This design was run with modified .lib files in place of the original ASAP7 PDK's. Gate delays, capacitances and power were changed (see the excerpt below), so these are not the results of the original ASAP7. The PDK's .lef, .gds and wire RC files are unchanged.

===== config.mk =====
export PLATFORM = asap7
export DESIGN_NAME = ps2_rx_ctrl_flat
export DESIGN_NICKNAME = d
export VERILOG_FILES = /design/src/rtl/ps2_rx_ctrl_if.sv /design/src/rtl/ps2_rx_ctrl.sv /design/src/flat_wrapper.sv
export SDC_FILE = /design/constraint.sdc
export NUM_CORES = 1
export LEC_CHECK = 0
export ABC_CLOCK_PERIOD_IN_PS = 390
export BC_NLDM_LIB_FILES = /design/modified/asap7sc7p5t_AO_RVT_FF_nldm_211120.lib /design/modified/asap7sc7p5t_INVBUF_RVT_FF_nldm_220122.lib /design/modified/asap7sc7p5t_OA_RVT_FF_nldm_211120.lib /design/modified/asap7sc7p5t_SIMPLE_RVT_FF_nldm_211120.lib /design/modified/asap7sc7p5t_SEQ_RVT_FF_nldm_220123.lib
export BUFFER_PORTS_ARGS = -buffer_cell BUFx3_ASAP7_75t_R
export CAP_MARGIN = 20
export CORE_MARGIN = 1.2
export CORE_UTILIZATION = 40
export CORNER = BC
export DETAILED_ROUTE_END_ITERATION = 12
export GPL_TIMING_DRIVEN = 0
export PLACE_DENSITY = 0.68
export SETUP_SLACK_MARGIN = 20.0
export SLEW_MARGIN = 40
export SYNTH_ARGS = -nofsm -noshare
export SYNTH_HDL_FRONTEND = slang
export SYNTH_SLANG_ARGS = --single-unit

===== constraint.sdc =====
# times in ps, capacitances in fF
create_clock -name clk -period 390 [get_ports clk]
set_input_delay 58.5 -clock clk [delete_from_list [all_inputs] [get_ports clk]]
set_output_delay 58.5 -clock clk [all_outputs]
set_load 1 [all_outputs]

===== src/rtl/ps2_rx_ctrl_if.sv =====
// -----------------------------------------------------------------------------
// ps2_rx_ctrl_if
//
// Byte delivery bus between the PS/2 receive frame controller and the
// keyboard decode logic.
//
// Signals:
//   rx_data    [7:0]  received byte, stable while rx_valid is high
//   rx_valid          byte available, held until accepted
//   rx_ready          consumer accepts the byte when rx_valid && rx_ready
//   frame_err         one-cycle pulse on parity, stop or timeout error
//   overrun           one-cycle pulse when a good frame is dropped
//   busy              receiver is inside a frame
//
// Modports:
//   master  - the frame controller (drives data/status, reads rx_ready)
//   slave   - the consumer (reads data/status, drives rx_ready)
// -----------------------------------------------------------------------------
interface ps2_rx_ctrl_if;
   logic [7:0] rx_data;
   logic       rx_valid;
   logic       rx_ready;
   logic       frame_err;
   logic       overrun;
   logic       busy;

   modport master (
      output rx_data,
      output rx_valid,
      output frame_err,
      output overrun,
      output busy,
      input  rx_ready
   );

   modport slave (
      input  rx_data,
      input  rx_valid,
      input  frame_err,
      input  overrun,
      input  busy,
      output rx_ready
   );
endinterface


===== src/rtl/ps2_rx_ctrl.sv =====
// -----------------------------------------------------------------------------
// ps2_rx_ctrl
//
// Receive-side frame controller for a PS/2 device. The raw PS/2 clock and
// data lines are brought into the clk domain through flip-flop
// synchronizers, falling edges of the PS/2 clock are turned into a
// single-cycle strobe, and an FSM captures the 11-bit frame
// (start, 8 data bits LSB first, odd parity, stop). Good bytes are handed to
// the consumer over a valid/ready handshake; bad frames and dropped frames
// are reported with one-cycle pulses. A partial frame is abandoned when no
// PS/2 clock edge arrives for TIMEOUT_CYCLES clk cycles.
//
// Parameters:
//   TIMEOUT_CYCLES  clk cycles without a PS/2 falling edge before a partial
//                   frame is aborted (16..65535)
//   SYNC_STAGES     depth of each input synchronizer (>= 2)
//
// Ports:
//   clk        system clock, all logic on the rising edge
//   rst_n      synchronous, active-low reset
//   ps2_clk    raw PS/2 clock line (asynchronous)
//   ps2_data   raw PS/2 data line (asynchronous)
//   bus        delivery bus (master side): rx_data, rx_valid, rx_ready,
//              frame_err, overrun, busy
// -----------------------------------------------------------------------------
module ps2_rx_ctrl #(
   parameter int TIMEOUT_CYCLES = 5000,
   parameter int SYNC_STAGES    = 2
) (
   input  logic                 clk,
   input  logic                 rst_n,
   input  logic                 ps2_clk,
   input  logic                 ps2_data,
   ps2_rx_ctrl_if.master        bus
);

   typedef enum logic [1:0] {
      IDLE   = 2'd0,
      DATA   = 2'd1,
      PARITY = 2'd2,
      STOP   = 2'd3
   } state_t;

   // Terminal count of the inactivity counter.
   localparam logic [15:0] TO_LAST = 16'(TIMEOUT_CYCLES - 1);

   // --------------------------------------------------------------------------
   // Input synchronizers and falling-edge detection
   // --------------------------------------------------------------------------
   logic [SYNC_STAGES-1:0] clk_sync_reg;
   logic [SYNC_STAGES-1:0] data_sync_reg;
   logic                   clk_prev_reg;

   // The lines enter at bit 0 and leave at the MSB. Everything presets to 1,
   // the idle bus level, so leaving reset can never fake a falling edge.
   always_ff @(posedge clk) begin
      if (!rst_n) begin
         clk_sync_reg  <= '1;
         data_sync_reg <= '1;
         clk_prev_reg  <= 1'b1;
      end else begin
         clk_sync_reg  <= {clk_sync_reg[SYNC_STAGES-2:0], ps2_clk};
         data_sync_reg <= {data_sync_reg[SYNC_STAGES-2:0], ps2_data};
         clk_prev_reg  <= clk_sync_reg[SYNC_STAGES-1];
      end
   end

   logic ps2_clk_s;
   logic ps2_bit_s;
   logic strb;

   assign ps2_clk_s = clk_sync_reg[SYNC_STAGES-1];
   assign ps2_bit_s = data_sync_reg[SYNC_STAGES-1];
   // High for exactly one cycle per PS/2 falling edge; the device guarantees
   // data is stable around its falling clock edge, so ps2_bit_s is sampled
   // in this same cycle. Both lines go through equal-depth synchronizers.
   assign strb      = clk_prev_reg & ~ps2_clk_s;

   // --------------------------------------------------------------------------
   // Frame FSM, timeout and delivery
   // --------------------------------------------------------------------------
   state_t      state_reg;
   logic [2:0]  bit_cnt_reg;
   logic [7:0]  shreg_reg;
   logic        parity_reg;
   logic [15:0] to_cnt_reg;
   logic [7:0]  rx_data_reg;
   logic        rx_valid_reg;
   logic        frame_err_reg;
   logic        overrun_reg;
   logic        busy_reg;

   // Evaluated in the stop-bit strobe cycle: stop must be 1 and the eight
   // data bits plus the parity bit must hold an odd number of ones.
   logic frame_good;
   assign frame_good = ps2_bit_s & (^{shreg_reg, parity_reg});

   always_ff @(posedge clk) begin
      if (!rst_n) begin
         state_reg     <= IDLE;
         bit_cnt_reg   <= 3'd0;
         shreg_reg     <= 8'h00;
         parity_reg    <= 1'b0;
         to_cnt_reg    <= 16'd0;
         rx_data_reg   <= 8'h00;
         rx_valid_reg  <= 1'b0;
         frame_err_reg <= 1'b0;
         overrun_reg   <= 1'b0;
         busy_reg      <= 1'b0;
      end else begin
         // Status pulses last a single cycle.
         frame_err_reg <= 1'b0;
         overrun_reg   <= 1'b0;

         // Consumer takes the held byte. A delivery in the same cycle
         // below overrides this and keeps rx_valid high.
         if (rx_valid_reg && bus.rx_ready) begin
            rx_valid_reg <= 1'b0;
         end

         case (state_reg)
            IDLE: begin
               to_cnt_reg <= 16'd0;
               // A falling edge with data high is a line glitch, not a
               // start bit; it is silently ignored.
               if (strb && !ps2_bit_s) begin
                  state_reg   <= DATA;
                  bit_cnt_reg <= 3'd0;
                  busy_reg    <= 1'b1;
               end
            end

            DATA, PARITY, STOP: begin
               if (strb) begin
                  // A real edge always beats the timeout terminal count.
                  to_cnt_reg <= 16'd0;
                  case (state_reg)
                     DATA: begin
                        shreg_reg   <= {ps2_bit_s, shreg_reg[7:1]};
                        bit_cnt_reg <= bit_cnt_reg + 3'd1;
                        if (bit_cnt_reg == 3'd7) begin
                           state_reg <= PARITY;
                        end
                     end
                     PARITY: begin
                        parity_reg <= ps2_bit_s;
                        state_reg  <= STOP;
                     end
                     default: begin
                        state_reg <= IDLE;
                        busy_reg  <= 1'b0;
                        if (frame_good) begin
                           // Load when the holding register is empty or is
                           // being emptied in this very cycle; otherwise
                           // the new byte is lost and reported.
                           if (!rx_valid_reg || bus.rx_ready) begin
                              rx_data_reg  <= shreg_reg;
                              rx_valid_reg <= 1'b1;
                           end else begin
                              overrun_reg <= 1'b1;
                           end
                        end else begin
                           frame_err_reg <= 1'b1;
                        end
                     end
                  endcase
               end else if (to_cnt_reg == TO_LAST) begin
                  // Device stopped clocking mid-frame: abandon it.
                  state_reg     <= IDLE;
                  busy_reg      <= 1'b0;
                  frame_err_reg <= 1'b1;
                  to_cnt_reg    <= 16'd0;
               end else begin
                  to_cnt_reg <= to_cnt_reg + 16'd1;
               end
            end

            default: begin
               state_reg <= IDLE;
               busy_reg  <= 1'b0;
            end
         endcase
      end
   end

   assign bus.rx_data   = rx_data_reg;
   assign bus.rx_valid  = rx_valid_reg;
   assign bus.frame_err = frame_err_reg;
   assign bus.overrun   = overrun_reg;
   assign bus.busy      = busy_reg;

endmodule


===== src/flat_wrapper.sv =====
// flat-port wrapper written by rule: the top's interface ports become plain ports
module ps2_rx_ctrl_flat 
#(
   parameter int TIMEOUT_CYCLES = 5000,
   parameter int SYNC_STAGES    = 2
)
  (clk, rst_n, ps2_clk, ps2_data, bus_rx_data, bus_rx_valid, bus_frame_err, bus_overrun, bus_busy, bus_rx_ready);
  ps2_rx_ctrl_if bus_i ();
  input  logic clk;
  input  logic rst_n;
  input  logic ps2_clk;
  input  logic ps2_data;
  output wire logic [$bits(bus_i.rx_data)-1:0] bus_rx_data;
  output wire logic [$bits(bus_i.rx_valid)-1:0] bus_rx_valid;
  output wire logic [$bits(bus_i.frame_err)-1:0] bus_frame_err;
  output wire logic [$bits(bus_i.overrun)-1:0] bus_overrun;
  output wire logic [$bits(bus_i.busy)-1:0] bus_busy;
  input wire logic [$bits(bus_i.rx_ready)-1:0] bus_rx_ready;
  assign bus_rx_data = bus_i.rx_data;
  assign bus_rx_valid = bus_i.rx_valid;
  assign bus_frame_err = bus_i.frame_err;
  assign bus_overrun = bus_i.overrun;
  assign bus_busy = bus_i.busy;
  assign bus_i.rx_ready = bus_rx_ready;
  ps2_rx_ctrl #(.TIMEOUT_CYCLES(TIMEOUT_CYCLES), .SYNC_STAGES(SYNC_STAGES)) u_core (.clk(clk), .rst_n(rst_n), .ps2_clk(ps2_clk), .ps2_data(ps2_data), .bus(bus_i));
endmodule

===== asap7_excerpts/config.mk =====
# From asap7/config.mk (excerpt)
# A value set with ?= is a default, which the design's own settings replace.
export DONT_USE_CELLS          = *x1p*_ASAP7* *xp*_ASAP7*
export DONT_USE_CELLS          += SDF* ICG*
export IO_PLACER_H             ?= M4
export IO_PLACER_V             ?= M5
export MIN_ROUTING_LAYER       ?= M2
export MIN_CLK_ROUTING_LAYER   ?= M4
export MAX_ROUTING_LAYER       ?= M7

===== asap7_excerpts/tech.lef =====
# From asap7/lef/asap7_tech_1x_201209.lef (excerpt)
LAYER M2
  TYPE ROUTING ;
  DIRECTION HORIZONTAL ;
  WIDTH 0.018 ;
  PITCH 0.045 0.036 ;
END M2
LAYER M3
  TYPE ROUTING ;
  DIRECTION VERTICAL ;
  PITCH 0.036 ;
  WIDTH 0.018 ;
END M3
LAYER M4
  TYPE ROUTING ;
  DIRECTION HORIZONTAL ;
  PITCH 0.048 ;
  WIDTH 0.024 ;
END M4
LAYER M5
  TYPE ROUTING ;
  DIRECTION VERTICAL ;
  PITCH 0.048 ;
  WIDTH 0.024 ;
END M5
LAYER M6
  TYPE ROUTING ;
  DIRECTION HORIZONTAL ;
  PITCH 0.064 ;
  WIDTH 0.032 ;
END M6
LAYER M7
  TYPE ROUTING ;
  DIRECTION VERTICAL ;
  PITCH 0.064 ;
  WIDTH 0.032 ;
  TYPE ROUTING ;
  DIRECTION VERTICAL ;
END M7
# From asap7/lef/asap7sc7p5t_28_R_1x_220121a.lef (excerpt)
SITE asap7sc7p5t
  CLASS CORE ;
  SIZE 0.054 BY 0.270 ;
END asap7sc7p5t

===== asap7_excerpts/setRC.tcl =====
# From asap7/setRC.tcl (excerpt)
# kohm/um and fF/um, for estimates until the routed wires are extracted.
set_layer_rc -layer M2 -resistance 4.62311E-02 -capacitance 1.84542E-01
set_layer_rc -layer M3 -resistance 3.63251E-02 -capacitance 1.53955E-01
set_layer_rc -layer M4 -resistance 2.03083E-02 -capacitance 1.89434E-01
set_layer_rc -layer M5 -resistance 1.93005E-02 -capacitance 1.71593E-01
set_layer_rc -layer M6 -resistance 1.18619E-02 -capacitance 1.76146E-01
set_layer_rc -layer M7 -resistance 1.25311E-02 -capacitance 1.47030E-01
set_wire_rc -signal -resistance 3.23151E-02 -capacitance 1.73323E-01
set_wire_rc -clock -resistance 5.13971E-02 -capacitance 1.44549E-01

===== asap7_excerpts/modified/cells.lib =====
/* modified .lib (not the original values) */
/* An excerpt, not the whole library; the values are the modified ones that the flow read. Cells:
   for some kinds of gate, the type with the most instances after synthesis of run 1. It also covers
   part of the worst setup path after layout of run 1. Some of that path's arcs have their delay
   table, with only the index points near the path's slews and loads. Further tables are examples,
   with their first few index points only. All files have the units and conditions of the first.
   Everything else is left out. */
/* /design/modified/asap7sc7p5t_AO_RVT_FF_nldm_211120.lib (modified) */
library (asap7sc7p5t_AO_RVT_FF_nldm_211120) {
  delay_model : table_lookup;
  capacitive_load_unit (1,ff);
  leakage_power_unit : "1pW";
  time_unit : "1ps";
  voltage_unit : "1V";
  nom_voltage : 0.77;
  lu_table_template (delay_template_7x7_x1) {
    variable_1 : input_net_transition;
    variable_2 : total_output_net_capacitance;
  }
  cell (AO21x1_ASAP7_75t_R) {
    area : 0.08748;
    leakage_power () {
      value : 117.282;
    }
    pin (Y) {
      direction : output;
      function : "(A1 * A2) + (B)";
      timing () {
        related_pin : "A1";
        timing_sense : positive_unate;
        timing_type : combinational;
        cell_rise (delay_template_7x7_x1) {
          index_1 ("5, 10");
          index_2 ("0.72, 1.44");
          values ( \
            "11.075, 13.118", \
            "11.8635, 13.91" \
          );
        }
      }
    }
    pin (A1) {
      direction : input;
      capacitance : 0.520807;
    }
    pin (A2) {
      direction : input;
      capacitance : 0.532705;
    }
    pin (B) {
      direction : input;
      capacitance : 0.532949;
    }
  }
}
/* /design/modified/asap7sc7p5t_INVBUF_RVT_FF_nldm_220122.lib (modified) */
library (asap7sc7p5t_INVBUF_RVT_FF_nldm_211120) {
  lu_table_template (delay_template_7x7_x1) {
    variable_1 : input_net_transition;
    variable_2 : total_output_net_capacitance;
  }
  cell (BUFx2_ASAP7_75t_R) {
    area : 0.0729;
    leakage_power () {
      value : 88.7182;
    }
    pin (Y) {
      direction : output;
      function : "A";
      timing () {
        related_pin : "A";
        timing_sense : positive_unate;
        timing_type : combinational;
        cell_rise (delay_template_7x7_x1) {
          index_1 ("5, 10");
          index_2 ("1.44, 2.88, 5.76");
          values ( \
            "9.88141, 11.6623, 14.8201", \
            "11.0687, 12.8451, 16.0048" \
          );
        }
      }
    }
    pin (A) {
      direction : input;
      capacitance : 0.536649;
    }
  }
  cell (INVx1_ASAP7_75t_R) {
    area : 0.04374;
    leakage_power () {
      value : 41.0964;
    }
    pin (Y) {
      direction : output;
      function : "!A";
      timing () {
        related_pin : "A";
        timing_sense : negative_unate;
        timing_type : combinational;
        cell_rise (delay_template_7x7_x1) {
          index_1 ("5, 10, 20");
          index_2 ("0.72, 1.44");
          values ( \
            "5.50842, 7.60293", \
            "7.07598, 9.38648", \
            "9.29438, 12.3634" \
          );
        }
      }
    }
    pin (A) {
      direction : input;
      capacitance : 0.587996;
    }
  }
}
/* /design/modified/asap7sc7p5t_OA_RVT_FF_nldm_211120.lib (modified) */
library (asap7sc7p5t_OA_RVT_FF_nldm_211120) {
  lu_table_template (delay_template_7x7_x1) {
    variable_1 : input_net_transition;
    variable_2 : total_output_net_capacitance;
  }
  power_lut_template (power_template_7x7_x1) {
    variable_1 : input_transition_time;
    variable_2 : total_output_net_capacitance;
  }
  cell (OA211x2_ASAP7_75t_R) {
    area : 0.11664;
    leakage_power () {
      value : 217.543;
    }
    pin (Y) {
      direction : output;
      function : "(A1 * B * C) + (A2 * B * C)";
      timing () {
        related_pin : "A1";
        timing_sense : positive_unate;
        timing_type : combinational;
        cell_rise (delay_template_7x7_x1) {
          index_1 ("5, 10");
          index_2 ("1.44, 2.88, 5.76");
          values ( \
            "12.5834, 14.4583, 17.5549", \
            "13.5062, 15.3189, 18.4304" \
          );
        }
      }
      internal_power () {
        related_pin : "C";
        when : "(!A1 * A2 * B)";
        rise_power (power_template_7x7_x1) {
          index_1 ("5, 10, 20");
          index_2 ("1.44, 2.88, 5.76");
          values ( \
            "0.452299, 0.464123, 0.482322", \
            "0.448104, 0.459528, 0.477884", \
            "0.442898, 0.452549, 0.458178" \
          );
        }
      }
    }
    pin (A1) {
      direction : input;
      capacitance : 0.432933;
    }
    pin (A2) {
      direction : input;
      capacitance : 0.456335;
    }
    pin (B) {
      direction : input;
      capacitance : 0.349614;
    }
    pin (C) {
      direction : input;
      capacitance : 0.357809;
    }
  }
}
/* /design/modified/asap7sc7p5t_SIMPLE_RVT_FF_nldm_211120.lib (modified) */
library (asap7sc7p5t_SIMPLE_RVT_FF_nldm_250407) {
  lu_table_template (delay_template_7x7) {
    variable_1 : input_net_transition;
    variable_2 : total_output_net_capacitance;
  }
  power_lut_template (power_template_7x7) {
    variable_1 : input_transition_time;
    variable_2 : total_output_net_capacitance;
  }
  cell (AND2x4_ASAP7_75t_R) {
    area : 0.1458;
    pin (Y) {
      direction : output;
      function : "(A * B)";
      timing () {
        related_pin : "B";
        timing_sense : positive_unate;
        timing_type : combinational;
        cell_rise (delay_template_7x7) {
          index_1 ("5, 10");
          index_2 ("2.88, 5.76");
          values ( \
            "11.3799, 13.4016", \
            "12.5601, 14.5787" \
          );
        }
      }
    }
    pin (A) {
      direction : input;
      capacitance : 0.891349;
    }
    pin (B) {
      direction : input;
      capacitance : 0.858967;
    }
  }
  cell (AND3x1_ASAP7_75t_R) {
    area : 0.08748;
    cell_leakage_power : 73.5098;
    leakage_power () {
      value : 73.5098;
    }
    pin (Y) {
      direction : output;
      function : "(A * B * C)";
    }
    pin (A) {
      direction : input;
      capacitance : 0.516124;
    }
    pin (B) {
      direction : input;
      capacitance : 0.483833;
    }
    pin (C) {
      direction : input;
      capacitance : 0.509879;
    }
  }
  cell (NAND2x1_ASAP7_75t_R) {
    area : 0.08748;
    cell_leakage_power : 142.394;
    leakage_power () {
      value : 142.394;
    }
    pin (Y) {
      direction : output;
      function : "(!A) + (!B)";
      timing () {
        related_pin : "A";
        timing_sense : negative_unate;
        timing_type : combinational;
        cell_rise (delay_template_7x7) {
          index_1 ("5, 10");
          index_2 ("0.72, 1.44, 2.88");
          values ( \
            "8.91818, 11.2208, 15.6967", \
            "10.8031, 13.1194, 17.6258" \
          );
        }
      }
      internal_power () {
        related_pin : "B";
        rise_power (power_template_7x7) {
          index_1 ("5, 10, 20");
          index_2 ("0.72, 1.44");
          values ( \
            "0.385898, 0.421911", \
            "0.351962, 0.383207", \
            "0.339964, 0.358656" \
          );
        }
      }
    }
    pin (A) {
      direction : input;
      capacitance : 0.906343;
    }
    pin (B) {
      direction : input;
      capacitance : 0.907662;
    }
  }
  cell (NOR2x1_ASAP7_75t_R) {
    area : 0.08748;
    cell_leakage_power : 97.7093;
    leakage_power () {
      value : 97.7093;
    }
    pin (Y) {
      direction : output;
      function : "(!A * !B)";
      timing () {
        related_pin : "A";
        timing_sense : negative_unate;
        timing_type : combinational;
        cell_rise (delay_template_7x7) {
          index_1 ("5, 10, 20");
          index_2 ("0.72, 1.44");
          values ( \
            "4.66781, 5.96741", \
            "5.50625, 6.84733", \
            "6.58643, 8.18536" \
          );
        }
      }
    }
    pin (A) {
      direction : input;
      capacitance : 0.936918;
    }
    pin (B) {
      direction : input;
      capacitance : 0.949603;
    }
  }
  cell (OR3x1_ASAP7_75t_R) {
    area : 0.08748;
    pin (Y) {
      direction : output;
      function : "(A) + (B) + (C)";
      timing () {
        related_pin : "C";
        timing_sense : positive_unate;
        timing_type : combinational;
        cell_fall (delay_template_7x7) {
          index_1 ("5, 10");
          index_2 ("1.44, 2.88");
          values ( \
            "13.8354, 16.4762", \
            "14.3831, 17.0232" \
          );
        }
      }
    }
    pin (A) {
      direction : input;
      capacitance : 0.477197;
    }
    pin (B) {
      direction : input;
      capacitance : 0.447627;
    }
    pin (C) {
      direction : input;
      capacitance : 0.471776;
    }
  }
  cell (OR3x2_ASAP7_75t_R) {
    area : 0.10206;
    pin (Y) {
      direction : output;
      function : "(A) + (B) + (C)";
      timing () {
        related_pin : "C";
        timing_sense : positive_unate;
        timing_type : combinational;
        cell_fall (delay_template_7x7) {
          index_1 ("10, 20");
          index_2 ("1.44, 2.88");
          values ( \
            "15.7007, 17.5102", \
            "16.7543, 18.5613" \
          );
        }
      }
    }
    pin (A) {
      direction : input;
      capacitance : 0.477837;
    }
    pin (B) {
      direction : input;
      capacitance : 0.447588;
    }
    pin (C) {
      direction : input;
      capacitance : 0.469688;
    }
  }
  cell (OR4x1_ASAP7_75t_R) {
    area : 0.10206;
    cell_leakage_power : 75.1191;
    leakage_power () {
      value : 75.1191;
    }
    pin (Y) {
      direction : output;
      function : "(A) + (B) + (C) + (D)";
    }
    pin (A) {
      direction : input;
      capacitance : 0.479559;
    }
    pin (B) {
      direction : input;
      capacitance : 0.447961;
    }
    pin (C) {
      direction : input;
      capacitance : 0.447004;
    }
    pin (D) {
      direction : input;
      capacitance : 0.460223;
    }
  }
  cell (OR5x1_ASAP7_75t_R) {
    area : 0.11664;
    pin (Y) {
      direction : output;
      function : "(A) + (B) + (C) + (D) + (E)";
      timing () {
        related_pin : "A";
        timing_sense : positive_unate;
        timing_type : combinational;
        cell_fall (delay_template_7x7) {
          index_1 ("20, 40");
          index_2 ("1.44, 2.88, 5.76, 11.52");
          values ( \
            "19.5368, 22.7234, 27.9941, 37.1193", \
            "22.6692, 25.8683, 31.1359, 40.2982" \
          );
        }
      }
    }
    pin (A) {
      direction : input;
      capacitance : 0.414158;
    }
    pin (B) {
      direction : input;
      capacitance : 0.381409;
    }
    pin (C) {
      direction : input;
      capacitance : 0.379946;
    }
    pin (D) {
      direction : input;
      capacitance : 0.380242;
    }
    pin (E) {
      direction : input;
      capacitance : 0.410004;
    }
  }
  cell (XOR2x2_ASAP7_75t_R) {
    area : 0.16038;
    cell_leakage_power : 151.411;
    leakage_power () {
      value : 151.411;
    }
    pin (Y) {
      direction : output;
      function : "(A * !B) + (!A * B)";
      timing () {
        related_pin : "B";
        timing_sense : non_unate;
        timing_type : combinational;
        cell_rise (delay_template_7x7) {
          index_1 ("5, 10");
          index_2 ("1.44, 2.88, 5.76");
          values ( \
            "16.1543, 17.9347, 20.9813", \
            "17.2666, 19.0521, 22.0911" \
          );
        }
      }
    }
    pin (A) {
      direction : input;
      capacitance : 0.946035;
    }
    pin (B) {
      direction : input;
      capacitance : 1.02765;
    }
  }
}
/* /design/modified/asap7sc7p5t_SEQ_RVT_FF_nldm_220123.lib (modified) */
library (asap7sc7p5t_SEQ_RVT_FF_nldm_220123) {
  lu_table_template (delay_template_7x7) {
    variable_1 : input_net_transition;
    variable_2 : total_output_net_capacitance;
  }
  power_lut_template (passive_power_template_7x1) {
    variable_1 : input_transition_time;
  }
  cell (DFFHQNx1_ASAP7_75t_R) {
    area : 0.2916;
    leakage_power () {
      value : 278.791;
    }
    pin (QN) {
      direction : output;
      function : "IQN";
      timing () {
        related_pin : "CLK";
        timing_sense : non_unate;
        timing_type : rising_edge;
        cell_fall (delay_template_7x7) {
          index_1 ("20, 40, 80");
          index_2 ("2.88, 5.76, 11.52");
          values ( \
            "46.721, 55.7601, 70.8492", \
            "50.7193, 59.7582, 74.8367", \
            "55.9934, 65.0404, 80.1023" \
          );
        }
      }
    }
    pin (CLK) {
      direction : input;
      capacitance : 0.454149;
      internal_power () {
        when : "(!D * !QN)";
        fall_power (passive_power_template_7x1) {
          index_1 ("5, 10, 20");
          values ( \
            "0.832129, 0.825412, 0.819434" \
          );
        }
      }
    }
    pin (D) {
      direction : input;
      capacitance : 0.540574;
    }
    ff (IQN,IQNN) {
      clocked_on : "CLK";
      next_state : "!D";
    }
  }
}

# results with the modified .lib
# Cells and area after synthesis of run 1, for the excerpt's cell types

Instances and area:

| library cell                  | count | area of all instances (um^2) |
|---|---|---|
| DFFHQNx1                      | 47    | 13.705 |
| INVx1                         | 26    | 1.137 |
| NAND2x1                       | 20    | 1.750 |
| BUFx2                         | 20    | 1.458 |
| OA211x2                       | 17    | 1.983 |
| OR4x1                         | 11    | 1.123 |
| AO21x1                        | 11    | 0.962 |
| AND3x1                        | 10    | 0.875 |
| OR3x1                         | 10    | 0.875 |
| XOR2x2                        | 5     | 0.802 |
| AND2x4                        | 3     | 0.437 |
| NOR2x1                        | 3     | 0.262 |
| OR5x1                         | 2     | 0.233 |
| OR3x2                         | 1     | 0.102 |
| types not in the excerpt (17) | 55    | 6.065 |
| total                         | 241   | 31.770 |

# Slew, load and delay along the final worst setup path of run 1

With extracted wires. A load is pins plus wire; the timer also models wire resistance, so a delay can differ from the table's value at that load.

Kind: flip-flop to flip-flop
Launch clock arrival: 30.4 ps

Arcs:

| library cell | pins      | edge in and out | input wire delay (ps) | input transition (ps) | output load (fF) | cell delay (ps) | arrival at the output (ps) |
|---|---|---|---|---|---|---|---|
| DFFHQNx1     | CLK -> QN | rise -> fall    | 0.0                   | 22.7                  | 5.18             | 54.2            | 84.6 |
| OR5x1        | A -> Y    | fall -> fall    | 0.7                   | 38.1                  | 3.21             | 26.1            | 111.3 |
| OR5x1        | D -> Y    | fall -> fall    | 0.2                   | 15.7                  | 3.29             | 26.0            | 137.6 |
| OR3x2        | C -> Y    | fall -> fall    | 0.3                   | 16.1                  | 2.74             | 17.8            | 155.8 |
| OR3x1        | C -> Y    | fall -> fall    | 0.3                   | 8.8                   | 1.60             | 14.5            | 170.5 |
| XOR2x2       | B -> Y    | fall -> rise    | 0.1                   | 8.3                   | 0.99             | 16.3            | 187.0 |
| AND2x4       | B -> Y    | rise -> rise    | 0.1                   | 5.1                   | 0.63             | 9.8             | 196.9 |

Arrival time: 196.9 ps
Required time: 415.9 ps
Setup slack: 219.0 ps

# results with the modified .lib
==> results.yml, run 1 <==
global_route:
  grt_pass1_vias: 1897
  overflow: 0
  grt_max_degree: 15
  grt_pass1_wl_um: 788
  grtUsageTotal_pct: 4.734
clock_network:
  clkLatencyLatePin_ps: 31
  cts_hold_buf: 0
  cts_buffers: 5
  cts.clk_slew.worst_paths_ps: 23
  htreeDepth: 2
  root_buffer: "BUFx2"
  postCtsSetupBuffers: 0
  cts_tree: "done"
  clock_path_buffers: 2
  ctsResizeCount: 0
  numClockSinks: 47
drt:
  vias_per_cell: 5.942
  dr.pass1.iters: 3
  drc_errors: 0
  postRouteAntennaNets: 0
  drt_iter0_markers: 44
  vias: 1955
  routed_wl_um: 462
  wl_per_cell_um: 1.404
pwr:
  p_leak_nw: 35.76
  ir_drop_mv: 2.689
  powerDensity_nw_per_um2: 9361
worst_setup_path:
  cpPeakStageDelay_ps: 54
  cp-start-kind: "flop"
  cp_cell_sequence: "OR5x1, OR5x1, OR3x2, OR3x1, XOR2x2, AND2x4"
  crit_arrival_ps: 197
  crit_type: "reg -> reg"
  path_common_cell: "OR5x1"
  cp_top_family: "simple AND/OR/NAND/NOR gates"
  cp.required_ps: 416
  cp_slowest_cell: "DFFHQNx1"
  path_max_fanout: 6
  crit_buf_inv: 0
  cp-end-kind: "flop"
placed_design:
  hpwl_um: 338.6
  place.gp.congestion: 0.5433
  portBuffers: 16
floorplan:
  start_util_pct: 41.52
  io_pins: 17
  coreArea_um2: 76.52
  die_width_um: 11.31
  die_area_um2: 128.0
  std_cell_rows: 32
  die_h_um: 11.31
sta:
  fin_crit_sh_pct: 43.85
  slew_headroom_pct: 87.23
  clock.fmax_mhz: 5848
  setup-violations-final: 0
  rsz0062_at_grt: "no"
  worstMarginPinSlew_ps: 40.86
  skew_ps: 3.104
  finalSetupTns_ps: 0
  min_period_ps: 171.0
  final_max_slew_viol_count: 0
  hold_viol: 0
synthesis:
  syn_avg_cell_area_um2: 0.1318
  ys_warn_count: 1
  postSynthCellCount: 241
  synth_cell_types: 31
  yosysSeqAreaShare_pct: 43.14
  ys_ff_latch: 47
  synth_nets: 246
  synth_area_um2: 31.77
final_layout:
  n_fill_cell: 391
  final_core_util_pct: 46.89
  area_delta_synth_final_pct: 12.94
  fin_nets: 269
  largest_register_ffs: 16
  n_antenna_cell: 0
  drive_gt1_share_pct: 41.13
status:
  status: "complete, no violations"
hold_path:
  hold_path_class: "reg -> reg"
flow_run:
  drv_cap: 0
## kinds of logic after synthesis
| kind of cell | Yosys count | synth area share [%] |
|---|---|---|
| simple gates | 87 | 26.71 |
| flops | 47 | 43.14 |
| xor+xnor | 12 | 6.196 |
| buf+inv | 57 | 11.20 |
| compound gates | 38 | 12.76 |
## worst paths after layout
path,startpoint,slack [ps],endpoint,cells after the start
hold / removal,u_core.clk_sync_reg[0],31,u_core.clk_sync_reg[1],1
setup / recovery,u_core.to_cnt_reg[0],219,u_core.to_cnt_reg[15],6
setup reg to reg,u_core.to_cnt_reg[0],219,u_core.to_cnt_reg[15],6
hold reg to reg,u_core.clk_sync_reg[0],31,u_core.clk_sync_reg[1],1
## layer usage
layer	routed length, um	GRT usage (%)
M7	0	0
M2	185	9.781
M4	22	1.628
M3	240	10.00
M5	14	1.554
M6	0	0
## power breakdown
group	internal [mW]	switching [mW]
Clock	0.0667	0.0532
Combinational	0.00511	0.00395
Sequential	0.206	0.000549
Total	0.278	0.0577
## worst reg2reg max path, stage by stage, from the launching register on
cell      delay, ps
DFFHQNx1         54
OR5x1            27
OR5x1            26
OR3x2            18
OR3x1            15
XOR2x2           16
AND2x4           10
## metrics by stage
step | power, mW | cells | area (um^2) | hold slack [ps] | setup WS, ps
finish | 0.3359 | 329 | 35.88 | 30.93 | 219.0
global route | 0.3419 | 329 | 35.88 | 31.62 | 214.2
CTS | 0.3372 | 329 | 35.88 | 30.31 | 219.9
global placement | 0.2245 | 321 | 35.04 | 31.54 | 216.6
floorplan | 0.2218 | 241 | 31.77 | 30.99 | 222.5
detailed placement | 0.2245 | 321 | 35.04 | 31.61 | 216.1
## synth_stat cells, drive strengths merged
cell / instances / share of area [%]
DFFHQN: 47 / 43
BUF: 30 / 7.4
INV: 27 / 3.8
NAND2: 20 / 5.5
AND3: 18 / 5.3
OA211: 17 / 6.2
AO21: 12 / 3.4
OR3: 12 / 3.5
OR4: 11 / 3.5
AND2: 7 / 2.5
OR2: 7 / 2.1
XNOR2: 7 / 3.7
XOR2: 5 / 2.5
OAI21: 4 / 1.5
AND4: 3 / 0.96
NOR2: 3 / 0.83
OA21: 3 / 0.96
AND5: 2 / 0.73
AOI21: 2 / 0.73
NOR3: 2 / 1.0
OR5: 2 / 0.73
## layout by cell type (no fill, tap or decap)
cell / n
AND2x2: 4
AND2x4: 3
AND3x1: 10
AND3x2: 8
AND4x1: 3
AND5x1: 2
AO21x1: 11
AO21x2: 1
AOI21x1: 2
BUFx12: 1
BUFx2: 25
BUFx3: 25
BUFx4f: 1
BUFx8: 1
DFFHQNx1: 47
INVx1: 26
INVx2: 1
INVx3: 1
NAND2x1: 20
NOR2x1: 3
NOR3x1: 2
OA211x2: 17
OA21x2: 3
OAI21x1: 4
OR2x2: 5
OR2x4: 2
OR3x1: 10
OR3x2: 1
OR3x4: 1
OR4x1: 11
OR5x1: 2
XNOR2x1: 3
XNOR2x2: 4
XOR2x2: 5
## final cells by class
type,instances,area [um^2],area share [%]
Multi-Input combinational cell,137,14.51,40.43
Sequential cell,47,13.71,38.20
Buffer,30,2.362,6.583
Tap cell,64,1.866,5.201
Timing Repair Buffer,16,1.400,3.901
Inverter,27,1.196,3.332
Clock buffer,7,0.7727,2.154
Clock inverter,1,0.07290,0.2032
(Power assumes the default switching activity.)
==> run 2: changes to the inputs <==
--- a/config.mk
+++ b/config.mk
@@ -5,7 +5,7 @@
 export SDC_FILE = /design/constraint.sdc
 export NUM_CORES = 1
 export LEC_CHECK = 0
-export ABC_CLOCK_PERIOD_IN_PS = 390
+export ABC_CLOCK_PERIOD_IN_PS = 160
 export BC_NLDM_LIB_FILES = /design/modified/asap7sc7p5t_AO_RVT_FF_nldm_211120.lib /design/modified/asap7sc7p5t_INVBUF_RVT_FF_nldm_220122.lib /design/modified/asap7sc7p5t_OA_RVT_FF_nldm_211120.lib /design/modified/asap7sc7p5t_SIMPLE_RVT_FF_nldm_211120.lib /design/modified/asap7sc7p5t_SEQ_RVT_FF_nldm_220123.lib
 export BUFFER_PORTS_ARGS = -buffer_cell BUFx3_ASAP7_75t_R
 export CAP_MARGIN = 20
==> constraint.sdc (replaced) <==
# times in ps, capacitances in fF
create_clock -name clk -period 160 [get_ports clk]
set_input_delay 24 -clock clk [delete_from_list [all_inputs] [get_ports clk]]
set_output_delay 24 -clock clk [all_outputs]
set_load 1 [all_outputs]
# results with the modified .lib
==> results.yml, run 2 (same netlist as run 1, synthesis figures left out) <==
global_route:
  overflow: 0
  grt_pass1_wl_um: 846
  grt_max_degree: 15
  grtUsageTotal_pct: 5.060
  grt_pass1_vias: 1981
drt:
  vias: 2111
  vias_per_cell: 5.946
  drt_iter0_markers: 46
  drc_errors: 0
  dr.pass1.iters: 2
  wl_per_cell_um: 1.420
  postRouteAntennaNets: 0
  routed_wl_um: 504
pwr:
  p_leak_nw: 41.88
  ir_drop_mv: 5.161
  powerDensity_nw_per_um2: 20800
worst_setup_path:
  cp.required_ps: 183
  r2r_end: "u_core.to_cnt_reg[10]"
  crit_type: "reg -> reg"
  path_max_fanout: 4
  crit_arrival_ps: 176
  crit_start: "u_core.to_cnt_reg[1]"
  endpoint: "u_core.to_cnt_reg[10]"
  cp_cell_sequence: "OR5x1, BUFx3, OR3x4, OR2x2, OR3x1, NAND2x1, AND3x2"
  cpPeakStageDelay_ps: 47
  reg2reg_slack_ps: 6
  crit_cells: 7
  cp_top_family: "simple AND/OR/NAND/NOR gates"
  cp-end-kind: "flop"
  timing.rr.start: "u_core.to_cnt_reg[1]"
  crit_buf_inv: 1
  cp-start-kind: "flop"
  cp_slowest_cell: "DFFHQNx2"
  reg2reg_depth: 7
flow_run:
  drv_cap: 0
sta:
  layout_setup_ws_ps: 6.430
  clock.fmax_mhz: 6512
  setup-violations-final: 0
  min_period_ps: 153.6
  slew_headroom_pct: 88.02
  worstMarginPinSlew_ps: 38.35
  rsz0062_at_grt: "yes"
  fin_crit_sh_pct: 95.98
  finalSetupTns_ps: 0
  whs_ps: 5.171
  hold_viol: 0
  skew_ps: 2.264
  final_max_slew_viol_count: 0
clock_network:
  numClockSinks: 47
  clkLatencyLatePin_ps: 30
  cts_buffers: 5
  root_buffer: "BUFx2"
  clock_path_buffers: 2
  cts_tree: "done"
  htreeDepth: 2
  cts_hold_buf: 0
  cts.clk_slew.worst_paths_ps: 21
floorplan:
  die_area_um2: 128.0
  die_width_um: 11.31
  die_h_um: 11.31
  start_util_pct: 41.52
  std_cell_rows: 32
  io_pins: 17
  coreArea_um2: 76.52
final_layout:
  drive_gt1_share_pct: 48.45
  n_antenna_cell: 0
  layout_commonest_cell: "BUFx3"
  multi_input_area_um2: 15.31
  area_delta_synth_final_pct: 24.46
  fin_nets: 295
  n_fill_cell: 384
  seq_area_um2: 13.73
  final_core_util_pct: 51.68
  largest_register_ffs: 16
  layout_common_cells: "BUFx3 (47), DFFHQNx1 (45), INVx1 (26)"
  post-route-cell-area_um2: 39.54
placed_design:
  dp_worst_setup_slack_ps: -13.33
  dpl_cell_area_um2: 35.66
  hpwl_um: 336.8
  place.gp.congestion: 0.5405
  portBuffers: 16
hold_path:
  hold_path_class: "in -> reg"
status:
  status: "complete, no violations"
[run 2: report_power, final]
group          internal, mW  total (mW)  leakage (nW)  switching (mW)
Sequential            0.503       0.504          14.2         0.00109
Combinational        0.0146      0.0255          27.0          0.0108
Clock                 0.163       0.293         0.672           0.130
Total                 0.680       0.823          41.9           0.142
[run 2: timing repair]
item / in CTS / in global routing
pin swaps: 31 / 10
gates cloned: 2 / 0
resized for setup: 14 / 3
endpoints found under the setup margin: 28 / 31
setup buffers: 19 / 5
[run 2: per-layer routing]
metal / GRT usage (%) / wire (um) / up-vias
M7: 0 / 0 / -
M6: 0 / 0 / 0
M5: 1.323 / 14 / 0
M4: 1.692 / 29 / 19
M3: 10.79 / 258 / 71
M2: 10.69 / 202 / 1137
M1: - / - / 884
[run 2: tightest hold or removal path: cells and delay by family]
family,cells,cell delay (ps)
buffers and inverters,2,16
and+or+nand+nor,1,9
[run 2: metrics by stage]
step	cells	power, mW
2_1_floorplan	241	0.5412
3_3_place_gp	321	0.5477
3_5_place_dp	321	0.5478
4_1_cts	350	0.8241
5_1_grt	355	0.8376
6_report	355	0.8226
[run 2: cell type report]
cell class | instances | share of cell area, %
inverter | 27 | 3.024
sequential | 47 | 34.73
timing repair buffer | 42 | 10.18
clock buffer | 7 | 1.954
buffer | 30 | 6.490
tap | 64 | 4.720
multi-input combinational | 137 | 38.72
clock inverter | 1 | 0.1844
[run 2: worst min path at each step]
stage / startpoint / endpoint / slack [ps] / cells after the start
2_1_floorplan: u_core.clk_sync_reg[0] / u_core.clk_sync_reg[1] / 31 / 1
3_3_place_gp: u_core.clk_sync_reg[0] / u_core.clk_sync_reg[1] / 31 / 1
3_5_place_dp: u_core.data_sync_reg[0] / u_core.data_sync_reg[1] / 32 / 1
4_1_cts: ps2_clk / u_core.clk_sync_reg[0] / 5 / 3
5_1_grt: ps2_clk / u_core.clk_sync_reg[0] / 3 / 3
6_report: ps2_clk / u_core.clk_sync_reg[0] / 5 / 3
==> run 3: changes to the inputs <==
--- a/config.mk
+++ b/config.mk
@@ -5,6 +5,7 @@
 export SDC_FILE = /design/constraint.sdc
 export NUM_CORES = 1
 export LEC_CHECK = 0
+export ABC_AREA = 1
 export ABC_CLOCK_PERIOD_IN_PS = 160
 export BC_NLDM_LIB_FILES = /design/modified/asap7sc7p5t_AO_RVT_FF_nldm_211120.lib /design/modified/asap7sc7p5t_INVBUF_RVT_FF_nldm_220122.lib /design/modified/asap7sc7p5t_OA_RVT_FF_nldm_211120.lib /design/modified/asap7sc7p5t_SIMPLE_RVT_FF_nldm_211120.lib /design/modified/asap7sc7p5t_SEQ_RVT_FF_nldm_220123.lib
 export BUFFER_PORTS_ARGS = -buffer_cell BUFx3_ASAP7_75t_R
# results with the modified .lib
==> results.yml, run 3 <==
synthesis:
  synth.top_cell.area_share_pct: 41.32
  synth_cell_types: 25
  syn_avg_cell_area_um2: 0.1252
  async_flop_share_pct: 0
  yosysMostFrequentCell: "DFFHQNx1"
  ys_ff_latch: 47
  synth.largest_area_cell: "DFFHQNx1"
  synth_area_um2: 33.17
  synth_nets: 270
  synth_comb_area_leader: "simple AND/OR/NAND/NOR gates"
  postSynthCellCount: 265
  synth_compound_area_share_pct: 13.93
  synthTopCellsByArea: "DFFHQNx1 (41%), NOR2x1 (8.7%), NAND2x1 (8.2%)"
  synthSimpleGateAreaFrac_pct: 29.32
  synth_xor_area_share_pct: 4.615
  ys.flop_type: "DFFHQNx1"
  synthAdderAreaFrac_pct: 0
  synth.top_cells.by_count: "DFFHQNx1 (47), INVx1 (45), NOR2x1 (33)"
  ys_warn_count: 1
  yosysSeqAreaShare_pct: 41.32
clock_network:
  cts_buffers: 5
  cts_hold_buf: 0
  clock_path_buffers: 2
  root_buffer: "BUFx2"
  cts.clk_slew.worst_paths_ps: 22
  htreeDepth: 2
  clkLatencyLatePin_ps: 30
  cts_tree: "done"
  numClockSinks: 47
drt:
  wl_per_cell_um: 1.278
  drt_iter0_markers: 56
  vias_per_cell: 5.428
  drc_errors: 0
  wirelength_m2_um: 217
  routed_wl_um: 487
  wl_m3_um: 237
  vias: 2068
  dr.pass1.iters: 3
  postRouteAntennaNets: 0
  wl_m4_um: 20
final_layout:
  drive_gt1_share_pct: 38.73
  largest_register_ffs: 16
  final_core_util_pct: 50.75
  layout_common_cells: "DFFHQNx1 (46), BUFx3 (43), INVx1 (39)"
  area_delta_synth_final_pct: 22.95
  fin_nets: 319
  layout_commonest_cell: "DFFHQNx1"
  n_antenna_cell: 0
  stdcell_count: 381
global_route:
  grt_pass1_vias: 1984
  grtUsageTotal_pct: 4.584
  grt_max_degree: 14
  overflow: 0
  grt_pass1_wl_um: 825
floorplan:
  start_util_pct: 41.28
  io_pins: 17
  std_cell_rows: 33
  coreArea_um2: 80.35
  die_width_um: 11.51
  die_area_um2: 132.4
  die_h_um: 11.51
worst_setup_path:
  cp-start-kind: "flop"
  cp-end-kind: "flop"
  r2r_end: "u_core.bus.rx_data[1]"
  reg2reg_slack_ps: 11
  crit_type: "reg -> reg"
  crit_arrival_ps: 171
  reg2reg_depth: 9
  path_max_fanout: 7
  cp.required_ps: 182
  endpoint: "u_core.bus.rx_data[1]"
  crit_start: "u_core.shreg_reg[6]"
  timing.rr.start: "u_core.shreg_reg[6]"
sta:
  worstMarginPinSlew_ps: 39.15
  hold_viol: 0
  clock.fmax_mhz: 6713
  skew_ps: 3.233
  fin_crit_sh_pct: 93.11
  final_max_slew_viol_count: 0
  slew_headroom_pct: 87.77
  min_period_ps: 149.0
  rsz0062_at_grt: "yes"
  finalSetupTns_ps: 0
  setup-violations-final: 0
placed_design:
  portBuffers: 16
  place.gp.congestion: 0.5304
  hpwl_um: 335.5
  dp_cells: 347
pwr:
  finalPower_mw: 0.8047
  p_leak_nw: 44.15
  ir_drop_mv: 5.985
  powerDensity_nw_per_um2: 19730
flow_run:
  drv_cap: 0
hold_path:
  hold_path_class: "in -> reg"
  min_from: "ps2_clk"
status:
  status: "complete, no violations"
run 3: changes by cell type after synthesis, moves of 5 or more:
cell     delta
OA211x2     -5
BUFx3       -5
NAND2x1    +11
INVx1      +19
BUFx2       -5
NOR2x2      +8
OR3x1      -10
NOR2x1     +30
AO21x1      -8
OAI21x1    +15
OR4x1       -7
AND3x2      -8
run 3: area by class of cell:
class | instances | area [um^2]
Buffer | 19 | 1.808
Multi-Input combinational cell | 151 | 16.55
Tap cell | 66 | 1.925
Timing Repair Buffer | 42 | 3.762
Sequential cell | 47 | 13.72
Fill cell | 420 | 39.57
Clock buffer | 8 | 0.7873
Inverter | 48 | 2.231
run 3: repair_timing:
action | in CTS | in global routing
gates cloned | 0 | 1
pin swaps | 9 | 10
setup buffers | 12 | 13
resized for setup | 3 | 17
setup endpoints to repair | 25 | 35
run 3: worst min path at each step:
stage / endpoint / slack, ps / cells after the start
floorplan: u_core.bus.busy / 31 / 1
global placement: u_core.data_sync_reg[1] / 31 / 1
detailed placement: u_core.clk_sync_reg[1] / 31 / 1
CTS: u_core.clk_sync_reg[0] / 5 / 3
global route: u_core.data_sync_reg[0] / 4 / 3
finish: u_core.clk_sync_reg[0] / 5 / 3
run 3: logic make-up after synthesis:
family | count (synthesis)
xor gates and xnor gates | 9
AOI/OAI and AO/OA | 41
and+or+nand+nor | 101
buffers and inverters | 67
DFF | 47
run 3: through the flow:
stage | hold WS (ps) | area, um^2 | worst slack, ps
floorplan | 30.52 | 33.36 | 9.873
global placement | 31.14 | 36.68 | 1.938
detailed placement | 31.43 | 36.68 | 1.476
CTS | 4.751 | 38.72 | 11.16
global route | 3.803 | 40.78 | 4.647
finish | 5.498 | 40.78 | 11.03
run 3: routing by layer:
| metal | share of wire [%] | vias to the layer above | track usage [%] |
|---|---|---|---|
| M5 | 2.5 | 0 | 1.474 |
| M4 | 4.1 | 14 | 1.458 |
| M2 | 45 | 1104 | 10.45 |
| M3 | 49 | 44 | 8.983 |
| M6 | 0 | 0 | 0 |
| M7 | 0 | - | 0 |
| M1 | - | 906 | - |
run 3: worst max-delay path, cell delays in order (launching register included):
cell and delay (ps):
DFFHQNx1 49, XNOR2x1 13, XOR2x2 19, XOR2x1 12
NOR2x1 5, OAI21x1 10, NOR2x2 7, OAI21x1 10
NOR2x1 10, NOR2x2 5
run 3: where the power goes:
part	switching, mW	internal [mW]	leakage, nW
sequential	0.00147	0.503	14.1
combinational	0.0112	0.0131	29.4
clock	0.126	0.150	0.577
